===== config.mk =====
export PLATFORM = asap7
export DESIGN_NAME = rs_syndrome_calc
export DESIGN_NICKNAME = d
export VERILOG_FILES = /design/src/rtl/rs_syndrome_calc.sv
export SDC_FILE = /design/constraint.sdc
export NUM_CORES = 1
export LEC_CHECK = 0
export BUFFER_PORTS_ARGS = -buffer_cell BUFx4_ASAP7_75t_R
export CAP_MARGIN = 10
export CORE_MARGIN = 1.5
export CORE_UTILIZATION = 50
export CORNER = TC
export CTS_CLUSTER_SIZE = 12
export DETAILED_ROUTE_END_ITERATION = 10
export PLACE_DENSITY = 0.72
export SLEW_MARGIN = 30
export SYNTH_ARGS = -nofsm -noshare
export SYNTH_HDL_FRONTEND = slang
export SYNTH_SLANG_ARGS = --single-unit

===== constraint.sdc =====
# times in ps, capacitances in fF
create_clock -name CLK -period 285 [get_ports CLK]
set_input_delay 28.5 -clock CLK [delete_from_list [all_inputs] [get_ports CLK]]
set_output_delay 28.5 -clock CLK [all_outputs]
set_load 1 [all_outputs]

===== src/rtl/rs_syndrome_calc.sv =====
// ============================================================================
// Module   : rs_syndrome_calc
// Purpose  : RS(15,11) GF(16) syndrome stage; Horner evaluation of S1..S4.
// Options  : define RS_SYN_ERRCNT_EN to add the saturating ERR_COUNT output.
// Revision : 1.0  initial release
// ============================================================================
`default_nettype none

module rs_syndrome_calc #(
  parameter int         N_SYM     = 15,
  parameter logic [4:0] PRIM_POLY = 5'b10011
) (
  input  logic        CLK,
  input  logic        RESET,
  input  logic        SYM_VALID,
  input  logic [3:0]  SYM_IN,
  output logic        BUSY,
  output logic [3:0]  SYM_IDX,
  output logic [15:0] SYN,
  output logic        SYN_VALID,
`ifdef RS_SYN_ERRCNT_EN
  output logic        ERR_DET,
  output logic [7:0]  ERR_COUNT
`else
  output logic        ERR_DET
`endif
);

  localparam logic [3:0] c_IDX_LAST = 4'(N_SYM - 1);

  typedef enum logic [0:0] {
    IDLE  = 1'b0,
    ACCUM = 1'b1
  } state_t;

  state_t          r_state, w_state_nxt;
  logic [3:0]      r_idx, w_idx_nxt;
  logic [3:0][3:0] r_acc, w_acc_nxt, w_acc_upd;
  logic [15:0]     r_syn, w_syn_nxt;
  logic            r_syn_valid, w_syn_valid_nxt;
  logic            r_err, w_err_nxt;

  // Constant multiply by alpha^n: n shifts, each reduced by the field polynomial.
  function automatic logic [3:0] mul_alpha(input logic [3:0] a, input int n);
    logic [3:0] r;
    r = a;
    for (int i = 0; i < n; i++) begin
      r = {r[2:0], 1'b0} ^ (r[3] ? PRIM_POLY[3:0] : 4'h0);
    end
    return r;
  endfunction

  always_comb begin
    w_state_nxt     = r_state;
    w_idx_nxt       = r_idx;
    w_acc_nxt       = r_acc;
    w_syn_nxt       = r_syn;
    w_syn_valid_nxt = 1'b0;
    w_err_nxt       = r_err;
    // In IDLE the old accumulator is treated as zero, so the first symbol loads directly.
    for (int j = 0; j < 4; j++) begin
      w_acc_upd[j] = ((r_state == ACCUM) ? mul_alpha(r_acc[j], j + 1) : 4'h0) ^ SYM_IN;
    end
    if (SYM_VALID) begin
      w_acc_nxt = w_acc_upd;
      if (r_state == IDLE) begin
        w_idx_nxt   = 4'd1;
        w_state_nxt = ACCUM;
      end else if (r_idx == c_IDX_LAST) begin
        w_syn_nxt       = w_acc_upd;
        w_err_nxt       = |w_acc_upd;
        w_syn_valid_nxt = 1'b1;
        w_idx_nxt       = 4'd0;
        w_state_nxt     = IDLE;
      end else begin
        w_idx_nxt = r_idx + 4'd1;
      end
    end
  end

  always_ff @(posedge CLK or posedge RESET) begin
    if (RESET) begin
      r_state     <= IDLE;
      r_idx       <= 4'd0;
      r_acc       <= '0;
      r_syn       <= 16'h0000;
      r_syn_valid <= 1'b0;
      r_err       <= 1'b0;
    end else begin
      r_state     <= w_state_nxt;
      r_idx       <= w_idx_nxt;
      r_acc       <= w_acc_nxt;
      r_syn       <= w_syn_nxt;
      r_syn_valid <= w_syn_valid_nxt;
      r_err       <= w_err_nxt;
    end
  end

  assign BUSY      = (r_state == ACCUM);
  assign SYM_IDX   = r_idx;
  assign SYN       = r_syn;
  assign SYN_VALID = r_syn_valid;
  assign ERR_DET   = r_err;

`ifdef RS_SYN_ERRCNT_EN
  logic [7:0] r_err_count;

  always_ff @(posedge CLK or posedge RESET) begin
    if (RESET) begin
      r_err_count <= 8'd0;
    end else if (r_syn_valid && r_err && (r_err_count != 8'hFF)) begin
      r_err_count <= r_err_count + 8'd1;
    end
  end

  assign ERR_COUNT = r_err_count;
`endif

endmodule

`default_nettype wire

==> results of run 1 <==
stage by stage:
| stage | setup slack [ps] | power [mW] | cell area [µm²] | instances | hold WS (ps) |
|---|---|---|---|---|---|
| after detailed placement | 4.30 | 0.931 | 39.1 | 345 | 67.4 |
| final | 5.71 | 1.03 | 40.2 | 356 | 3.94 |
| after global routing | 2.70 | 1.07 | 40.2 | 356 | 0.146 |
| after global placement | 6.96 | 0.929 | 39.1 | 345 | 68.2 |
| after CTS | 3.41 | 1.03 | 40.0 | 354 | 1.26 |
| after floorplan | 38.8 | 0.808 | 35.3 | 262 | 39.2 |
flip-flops by register name, summed over array words and instances, names as in the netlist:
name	flops
SYN_VALID	1
ERR_DET	1
r_acc	16
BUSY	1
SYN	16
SYM_IDX	4
what timing repair did:
item                                    4_1_cts  5_1_grt
pin swaps                                     0        0
gates resized for setup                       0        0
setup buffers                                 1        2
gates cloned                                  0        0
endpoints found under the setup margin       16       16
final timing paths:
kind,startpoint,to,slack (ps),cells past startpoint
setup / recovery,BUSY,ERR_DET,6,5
hold / removal,SYM_VALID,BUSY,4,2
setup reg to reg,BUSY,ERR_DET,6,5
hold reg to reg,SYN[5],SYN[5],69,2
max in group asynchronous,RESET,r_acc[14],236,3
min in group asynchronous,RESET,r_acc[6],17,3
logic make-up (layout without fill, tap and decap cells):
| logic type | Yosys count | after routing |
|---|---|---|
| and+or+nand+nor | 62 | 62 |
| AOI/OAI and AO/OA | 51 | 51 |
| buffers and inverters | 44 | 80 |
| DFF | 39 | 39 |
| xor gates and xnor gates | 27 | 27 |
| other | 1 | 39 |
cells in the mapped netlist:
cell	instances	share of area, %
DFFASRHQNx1	39	44
OA21x2	37	11
INVx1	31	4.0
NAND2x1	20	5.2
OR2x2	19	4.9
XNOR2x2	16	7.6
NOR2x1	7	1.8
XOR2x2	6	2.9
XNOR2x1	5	2.6
AO21x1	4	1.0
BUFx2	4	0.87
BUFx6f	4	1.7
OR4x1	4	1.2
AND2x2	3	0.78
OA31x2	3	2.0
OAI21x1	3	1.0
OR5x1	3	1.0
BUFx12f	2	1.6
OA211x2	2	0.69
OR3x1	2	0.52
AND4x1	1	0.30
AND5x1	1	0.35
AO22x1	1	0.39
AOI21x1	1	0.35
INVx2	1	0.17
INVx3	1	0.22
INVx6	1	0.35
NAND2x2	1	0.43
NOR3x1	1	0.48
TIEHIx1	1	0.13
final cells by class:
type	count	area [µm²]	share of cell area [%]
multi-input cells	140	15.8	39.2
flip-flops and latches	39	14.8	36.8
repair buffers	38	3.81	9.47
well taps	58	1.69	4.21
inverters	34	1.60	3.99
tie cells	39	1.71	4.25
clock inverters	1	0.0729	0.181
clock buffers	7	0.744	1.85
routing by layer:
layer | part of all wire, % | vias up | wire (µm)
M7 | 0 | - | 0
M4 | 7.3 | 22 | 43
M6 | 0 | 0 | 0
M5 | 2.6 | 0 | 15
M1 | - | 807 | -
M2 | 41 | 1203 | 243
M3 | 48 | 77 | 284
power by group:
group          internal (mW)  total (mW)  switching [mW]
clock network         0.0457      0.0995          0.0538
registers              0.278       0.346          0.0679
logic                  0.348       0.580           0.232
total                  0.672        1.03           0.354
==> impl_metrics.ini, run 1 <==
[layout]
insertedDiodeCount = 0
syn2layout_area_growth_pct = 19.6
drive_above_1_share_pct = 45.6
fin_nets = 304
utilization_pct = 62.9
final_cell_mix = 39 x DFFASRHQNx1, 39 x TIEHIx1, 37 x OA21x2
fillers = 352

[placed_design]
gp_congestion = 0.520
hpwl_um = 452
io_buffers = 29

[drt]
wirelength_um = 586
vias = 2109
dr.pass1.iters = 2
vias_per_cell = 5.92
drc_errors = 0
route.antenna.remaining_nets = 0
wl_per_cell_um = 1.65
first_iter_violations = 49

[global_routing]
busiest_layer = M2
use_m4_pct = 1.78
grt_max_degree = 40
grt_pass1_wl_um = 955
grtUsageTotal_pct = 5.91
grt_util_m3_pct = 11.5
gr-usage-m2_pct = 14.1
grt_pass1_vias = 1960
overflow = 0

[pwr]
irDropWorstVdd_mv = 5.14
pwr_density_cell_mw_per_mm2 = 25500
leakage_nw = 28.1

[critical_path]
crit_chain = BUFx3, OR2x2, XNOR2x2, OR5x1, OA31x2
crit_fanout = 10
setup.worst_path.class = register to register
worstPathRequired_ps = 338
arrival_ps = 333
cp_top_family = flip-flops
max_stage_delay_ps = 88
cp-start-kind = register
cp_slowest_cell = DFFASRHQNx1
end_kind = register
cp_num_buf_inv = 1

[clocking]
cts_inserted_buffers = 5
clock-root-buffer = BUFx2
path_clk_slew_ps = 35
cts_tree = built
clk_latency_ps = 54
cts.sinks = 39
cts_buffer_depth = 2
postCtsHoldBufs = 0
htreeDepth = 2

[synth]
synth_compound_area_share_pct = 16.7
synthAdderAreaFrac_pct = 0
synthCells = 224
ys_seq_area_share_pct = 44.0
ys_types = 30
syn_area_per_cell_um2 = 0.150
synth_area_um2 = 33.6
yosys_warnings = 1
synthXorXnorAreaFrac_pct = 13.1
yosys.area_share.simple_pct = 17.1
synth-seq-cells = 39
synth_comb_area_leader = simple AND/OR/NAND/NOR gates

[status]
status = finished clean

[die]
core_um2 = 63.8
num_io_pins = 30
die_w_um = 11.2
fp.dieArea_um2 = 125
std_cell_rows = 29
start_util_pct = 52.6
dieHeight_um = 11.2

[timing]
tightest_slew_ps = 115
setup_viol = 0
rsz0062_at_grt = no
fmax_mhz = 3580
tns_ps = 0
finalCritPeriodShare_pct = 98.0
slew_viol_final = 0
maxSlewHeadroom_pct = 64.2
fin_crit_ps = 279
fin_worst_skew_ps = 5.76
hold_viol = 0

[worst_hold_path]
hp-class = primary input to register

[job]
drv_cap = 0
Note: power is estimated with default switching activity, not from simulation.
==> run 2: changes to the inputs <==
--- a/config.mk
+++ b/config.mk
@@ -8,11 +8,11 @@
 export BUFFER_PORTS_ARGS = -buffer_cell BUFx4_ASAP7_75t_R
 export CAP_MARGIN = 10
 export CORE_MARGIN = 1.5
-export CORE_UTILIZATION = 50
+export CORE_UTILIZATION = 55
 export CORNER = TC
 export CTS_CLUSTER_SIZE = 12
 export DETAILED_ROUTE_END_ITERATION = 10
-export PLACE_DENSITY = 0.72
+export PLACE_DENSITY = 0.77
 export SLEW_MARGIN = 30
 export SYNTH_ARGS = -nofsm -noshare
 export SYNTH_HDL_FRONTEND = slang
==> impl_metrics.ini, run 2 (synthesis gave the netlist of run 1 again) <==
[status]
status = finished clean

[clocking]
path_clk_slew_ps = 37
cts.sinks = 39
cts_buffer_depth = 2
clock-root-buffer = BUFx2
htreeDepth = 2
clk_latency_ps = 54
cts_inserted_buffers = 5
cts_tree = built
cts_resized = 0

[critical_path]
r2r-end = SYN[5]
r2r_setup_slack_ps = 16
crit_chain = BUFx3, INVx6, AND4x1, NAND2x1, BUFx6f, INVx3, OA21x2
arrival_ps = 308
max_stage_delay_ps = 61
cp-start-kind = register
crit_fanout = 17
setup.worst_path.class = register to register
end_kind = register
rr_worst_depth = 7
reg2reg_from = BUSY
worstPathRequired_ps = 323
cp_slowest_cell = DFFASRHQNx1

[pwr]
p_int_mw = 0.652
clockPowerShare_pct = 7.7
p_sw_mw = 0.354
leakage_nw = 28.0
pwr_density_cell_mw_per_mm2 = 25100
combPwrFrac_pct = 58.0
swShare_pct = 35.2
pwr-share-seq_pct = 34.2
irDropWorstVdd_mv = 4.98

[global_routing]
grtUsageTotal_pct = 6.27
overflow = 0
grt_pass1_wl_um = 912
grt_pass1_vias = 1974
grt_max_degree = 40

[timing]
finalCritPeriodShare_pct = 94.5
rsz0062_at_grt = no
whs_ps = 14.3
setup_viol = 0
maxSlewHeadroom_pct = 63.3
slew_viol_final = 0
fin_crit_ps = 269
fmax_mhz = 3710
fin_worst_skew_ps = 5.05
tns_ps = 0
tightest_slew_ps = 117
hold_viol = 0

[layout]
insertedDiodeCount = 0
fin_nets = 306
fillers = 311
final_cell_mix = 39 x DFFASRHQNx1, 39 x TIEHIx1, 37 x OA21x2
utilization_pct = 68.1
drive_above_1_share_pct = 46.0
syn2layout_area_growth_pct = 19.2

[die]
die_w_um = 10.8
core_um2 = 58.8
std_cell_rows = 28
fp.dieArea_um2 = 117
num_io_pins = 30
start_util_pct = 57.1
dieHeight_um = 10.8

[drt]
vias_per_cell = 5.96
route.antenna.remaining_nets = 0
dr.pass1.iters = 3
first_iter_violations = 32
vias = 2120
wirelength_um = 563
wl_per_cell_um = 1.58
drc_errors = 0

[job]
drv_cap = 0

[placed_design]
gp_congestion = 0.516
hpwl_um = 448
io_buffers = 29

[worst_hold_path]
hp-class = primary input to async pin
==> run 2: cell count changes in the layout (fill, tap and decap cells not counted), sizes merged <==
cell / previous run / this run
BUF: 45 / 46
INV: 35 / 36
==> run 2: power groups by stage <==
stage / Clock [mW] / Sequential [mW] / Combinational, mW
after floorplan: 0 / 0.343 / 0.465
after global placement: 0 / 0.352 / 0.575
after detailed placement: 0 / 0.353 / 0.580
after CTS: 0.0795 / 0.345 / 0.587
after global routing: 0.0842 / 0.350 / 0.610
final: 0.0777 / 0.344 / 0.584
==> run 2: worst max-delay path by stage <==
stage / from / endpoint / depth (start not counted)
after global routing: BUSY / SYN[15] / 7
after floorplan: BUSY / SYN[0] / 8
after global placement: BUSY / SYN[4] / 6
after CTS: BUSY / SYN[5] / 7
final: BUSY / SYN[5] / 7
after detailed placement: BUSY / SYN[3] / 6
==> run 2: critical path, delay by kind of cell (launching register included) <==
kind	cells	cell delay, ps
AO/OA/AOI/OAI	1	29
buffers and inverters	4	99
flip-flops	1	61
AND/OR/NAND/NOR	2	60
==> run 2: final cells by class <==
class / count / area, µm² / share of cell area, %
Clock inverter: 2 / 0.146 / 0.364
Multi-Input combinational cell: 140 / 15.8 / 39.4
Timing Repair Buffer: 40 / 3.97 / 9.91
Tie cell: 39 / 1.71 / 4.26
Inverter: 34 / 1.60 / 4.01
Tap cell: 56 / 1.63 / 4.08
Sequential cell: 39 / 14.8 / 36.9
Clock buffer: 6 / 0.437 / 1.09
==> run 2: routing by layer <==
layer	GRT usage (%)	routed length, µm	vias up
M1	-	-	812
M2	14.2	218	1181
M3	12.4	280	105
M4	1.95	48	22
M5	2.02	16	0
M6	0	0	0
M7	0	0	-
==> run 2: stage by stage <==
step                      instance area, µm²  power (mW)  instances  worst slack (ps)
after global placement                  39.1       0.926        344              6.31
after global routing                    40.0        1.04        356              6.72
final                                   40.0        1.01        356              15.6
after CTS                               40.0        1.01        355              17.8
after detailed placement                39.1       0.932        344             0.390
after floorplan                         35.3       0.808        262              38.8
==> run 2: timing repair <==
| item | 4_1_cts | 5_1_grt |
|---|---|---|
| hold endpoints to repair | 0 | 1 |
| setup buffers | 3 | 0 |
| endpoints found under the setup margin | 16 | 0 |
| hold buffers | 0 | 1 |
==> run 3: changes to the inputs <==
--- a/config.mk
+++ b/config.mk
@@ -5,8 +5,9 @@
 export SDC_FILE = /design/constraint.sdc
 export NUM_CORES = 1
 export LEC_CHECK = 0
+export ABC_CLOCK_PERIOD_IN_PS = 340
 export BUFFER_PORTS_ARGS = -buffer_cell BUFx4_ASAP7_75t_R
-export CAP_MARGIN = 10
+export CAP_MARGIN = 20
 export CORE_MARGIN = 1.5
 export CORE_UTILIZATION = 55
 export CORNER = TC
==> constraint.sdc (replaced) <==
# times in ps, capacitances in fF
create_clock -name CLK -period 340 [get_ports CLK]
set_input_delay 34 -clock CLK [delete_from_list [all_inputs] [get_ports CLK]]
set_output_delay 34 -clock CLK [all_outputs]
set_load 1 [all_outputs]
==> impl_metrics.ini, run 3 (synthesis gave the netlist of run 1 again) <==
[pwr]
swShare_pct = 35.3
leakage_nw = 27.0
pwr_density_cell_mw_per_mm2 = 21200
irDropWorstVdd_mv = 4.74
total_power_mw = 0.838
p_sw_mw = 0.295
clockPowerShare_pct = 7.9
combPwrFrac_pct = 57.5
pwr-share-seq_pct = 34.6
p_int_mw = 0.542

[layout]
insertedDiodeCount = 0
final_cell_mix = 39 x DFFASRHQNx1, 39 x TIEHIx1, 37 x OA21x2
fin_nets = 301
fillers = 320
syn2layout_area_growth_pct = 17.8
fin_area_um2 = 39.6
drive_above_1_share_pct = 45.1

[worst_hold_path]
hp-class = primary input to register
hold_depth = 2

[critical_path]
worst-path-stages = 6
cp_num_buf_inv = 3
cp-start-kind = register
arrival_ps = 342
setup.worst_path.class = register to register
rr_worst_depth = 6
cp_slowest_cell = DFFASRHQNx1
worstPathRequired_ps = 377
end_kind = register
max_stage_delay_ps = 102
crit_fanout = 17
cp_top_family = flip-flops
r2r_setup_slack_ps = 35
crit_chain = INVx6, AND4x1, NAND2x1, BUFx3, INVx3, OA21x2

[clocking]
cts_resized = 0
cts_setup_buffers = 0
cts_inserted_buffers = 5
cts_tree = built
path_clk_slew_ps = 37
htreeDepth = 2
cts_buffer_depth = 2
postCtsHoldBufs = 0
clock-root-buffer = BUFx2
clk_latency_ps = 53
cts.sinks = 39

[drt]
vias_per_cell = 5.93
wirelength_um = 562
route.antenna.remaining_nets = 0
vias = 2080
first_iter_violations = 63
drc_errors = 0
dr.pass1.iters = 2
wl_per_cell_um = 1.60

[timing]
setup_viol = 0
maxSlewHeadroom_pct = 63.8
tightest_slew_ps = 116
hold_viol = 0
finalCritPeriodShare_pct = 89.6
fin_crit_ps = 305
slew_viol_final = 0
fmax_mhz = 3280
tns_ps = 0
rsz0062_at_grt = no
fin_worst_skew_ps = 4.88

[global_routing]
grt_pass1_vias = 1912
grtUsageTotal_pct = 6.15
grt_max_degree = 40
overflow = 0
grt_pass1_wl_um = 909

[placed_design]
io_buffers = 29
hpwl_um = 442
postPlaceCellArea_um2 = 39.0
gp_congestion = 0.519

[die]
core_um2 = 58.8
std_cell_rows = 28
num_io_pins = 30
dieHeight_um = 10.8
fp.dieArea_um2 = 117
die_w_um = 10.8
start_util_pct = 57.1

[status]
status = finished clean

[job]
drv_cap = 0
-- run 3: cell count changes in the layout (fill, tap and decap cells not counted), sizes merged --
cell,delta
BUF,-5
-- run 3: worst register-to-register path, delay by kind of cell (launching register included) --
family	cells	stage delay [ps]
and+or+nand+nor	2	64
buffers and inverters	3	93
DFF	1	102
AOI/OAI and AO/OA	1	31
-- run 3: area by class of cell --
class | instances | area (µm²) | share of cell area [%]
multi-input cells | 140 | 15.8 | 39.8
flip-flops and latches | 39 | 14.8 | 37.4
repair buffers | 35 | 3.48 | 8.81
tie cells | 39 | 1.71 | 4.31
well taps | 56 | 1.63 | 4.13
inverters | 34 | 1.60 | 4.05
clock buffers | 6 | 0.437 | 1.11
clock inverters | 2 | 0.146 | 0.369
-- run 3: routing by layer --
layer / GRT usage, % / part of all wire [%] / vias up / routed length (µm)
M3: 12.1 / 49 / 89 / 275
M4: 1.67 / 6.9 / 22 / 39
M5: 1.80 / 3.4 / 0 / 19
M1: - / - / 803 / -
M7: 0 / 0 / - / 0
M6: 0 / 0 / 0 / 0
M2: 14.4 / 41 / 1166 / 228
-- run 3: power groups by stage --
| stage | registers [mW] | logic, mW | clock network, mW |
|---|---|---|---|
| 2_1_floorplan | 0.287 | 0.390 | 0 |
| 3_3_place_gp | 0.295 | 0.479 | 0 |
| 3_5_place_dp | 0.295 | 0.484 | 0 |
| 4_1_cts | 0.290 | 0.485 | 0.0665 |
| 5_1_grt | 0.295 | 0.504 | 0.0697 |
| 6_report | 0.290 | 0.482 | 0.0660 |
-- run 3: stage by stage --
step	hold slack, ps	std cells	setup slack [ps]	utilization, %
2_1_floorplan	44.7	262	93.8	-
3_3_place_gp	71.9	343	53.0	66.3
3_5_place_dp	72.6	343	44.8	66.3
4_1_cts	8.12	351	37.8	67.3
5_1_grt	6.93	351	27.6	67.3
6_report	9.43	351	35.4	67.3
-- run 3: path summary, 6_finish.rpt --
path / from / to
max: BUSY / SYN[14]
min: SYM_VALID / BUSY
max reg2reg: BUSY / SYN[14]
min reg2reg: r_acc[2] / r_acc[2]
max in group asynchronous: RESET / r_acc[9]
min in group asynchronous: RESET / SYN_VALID
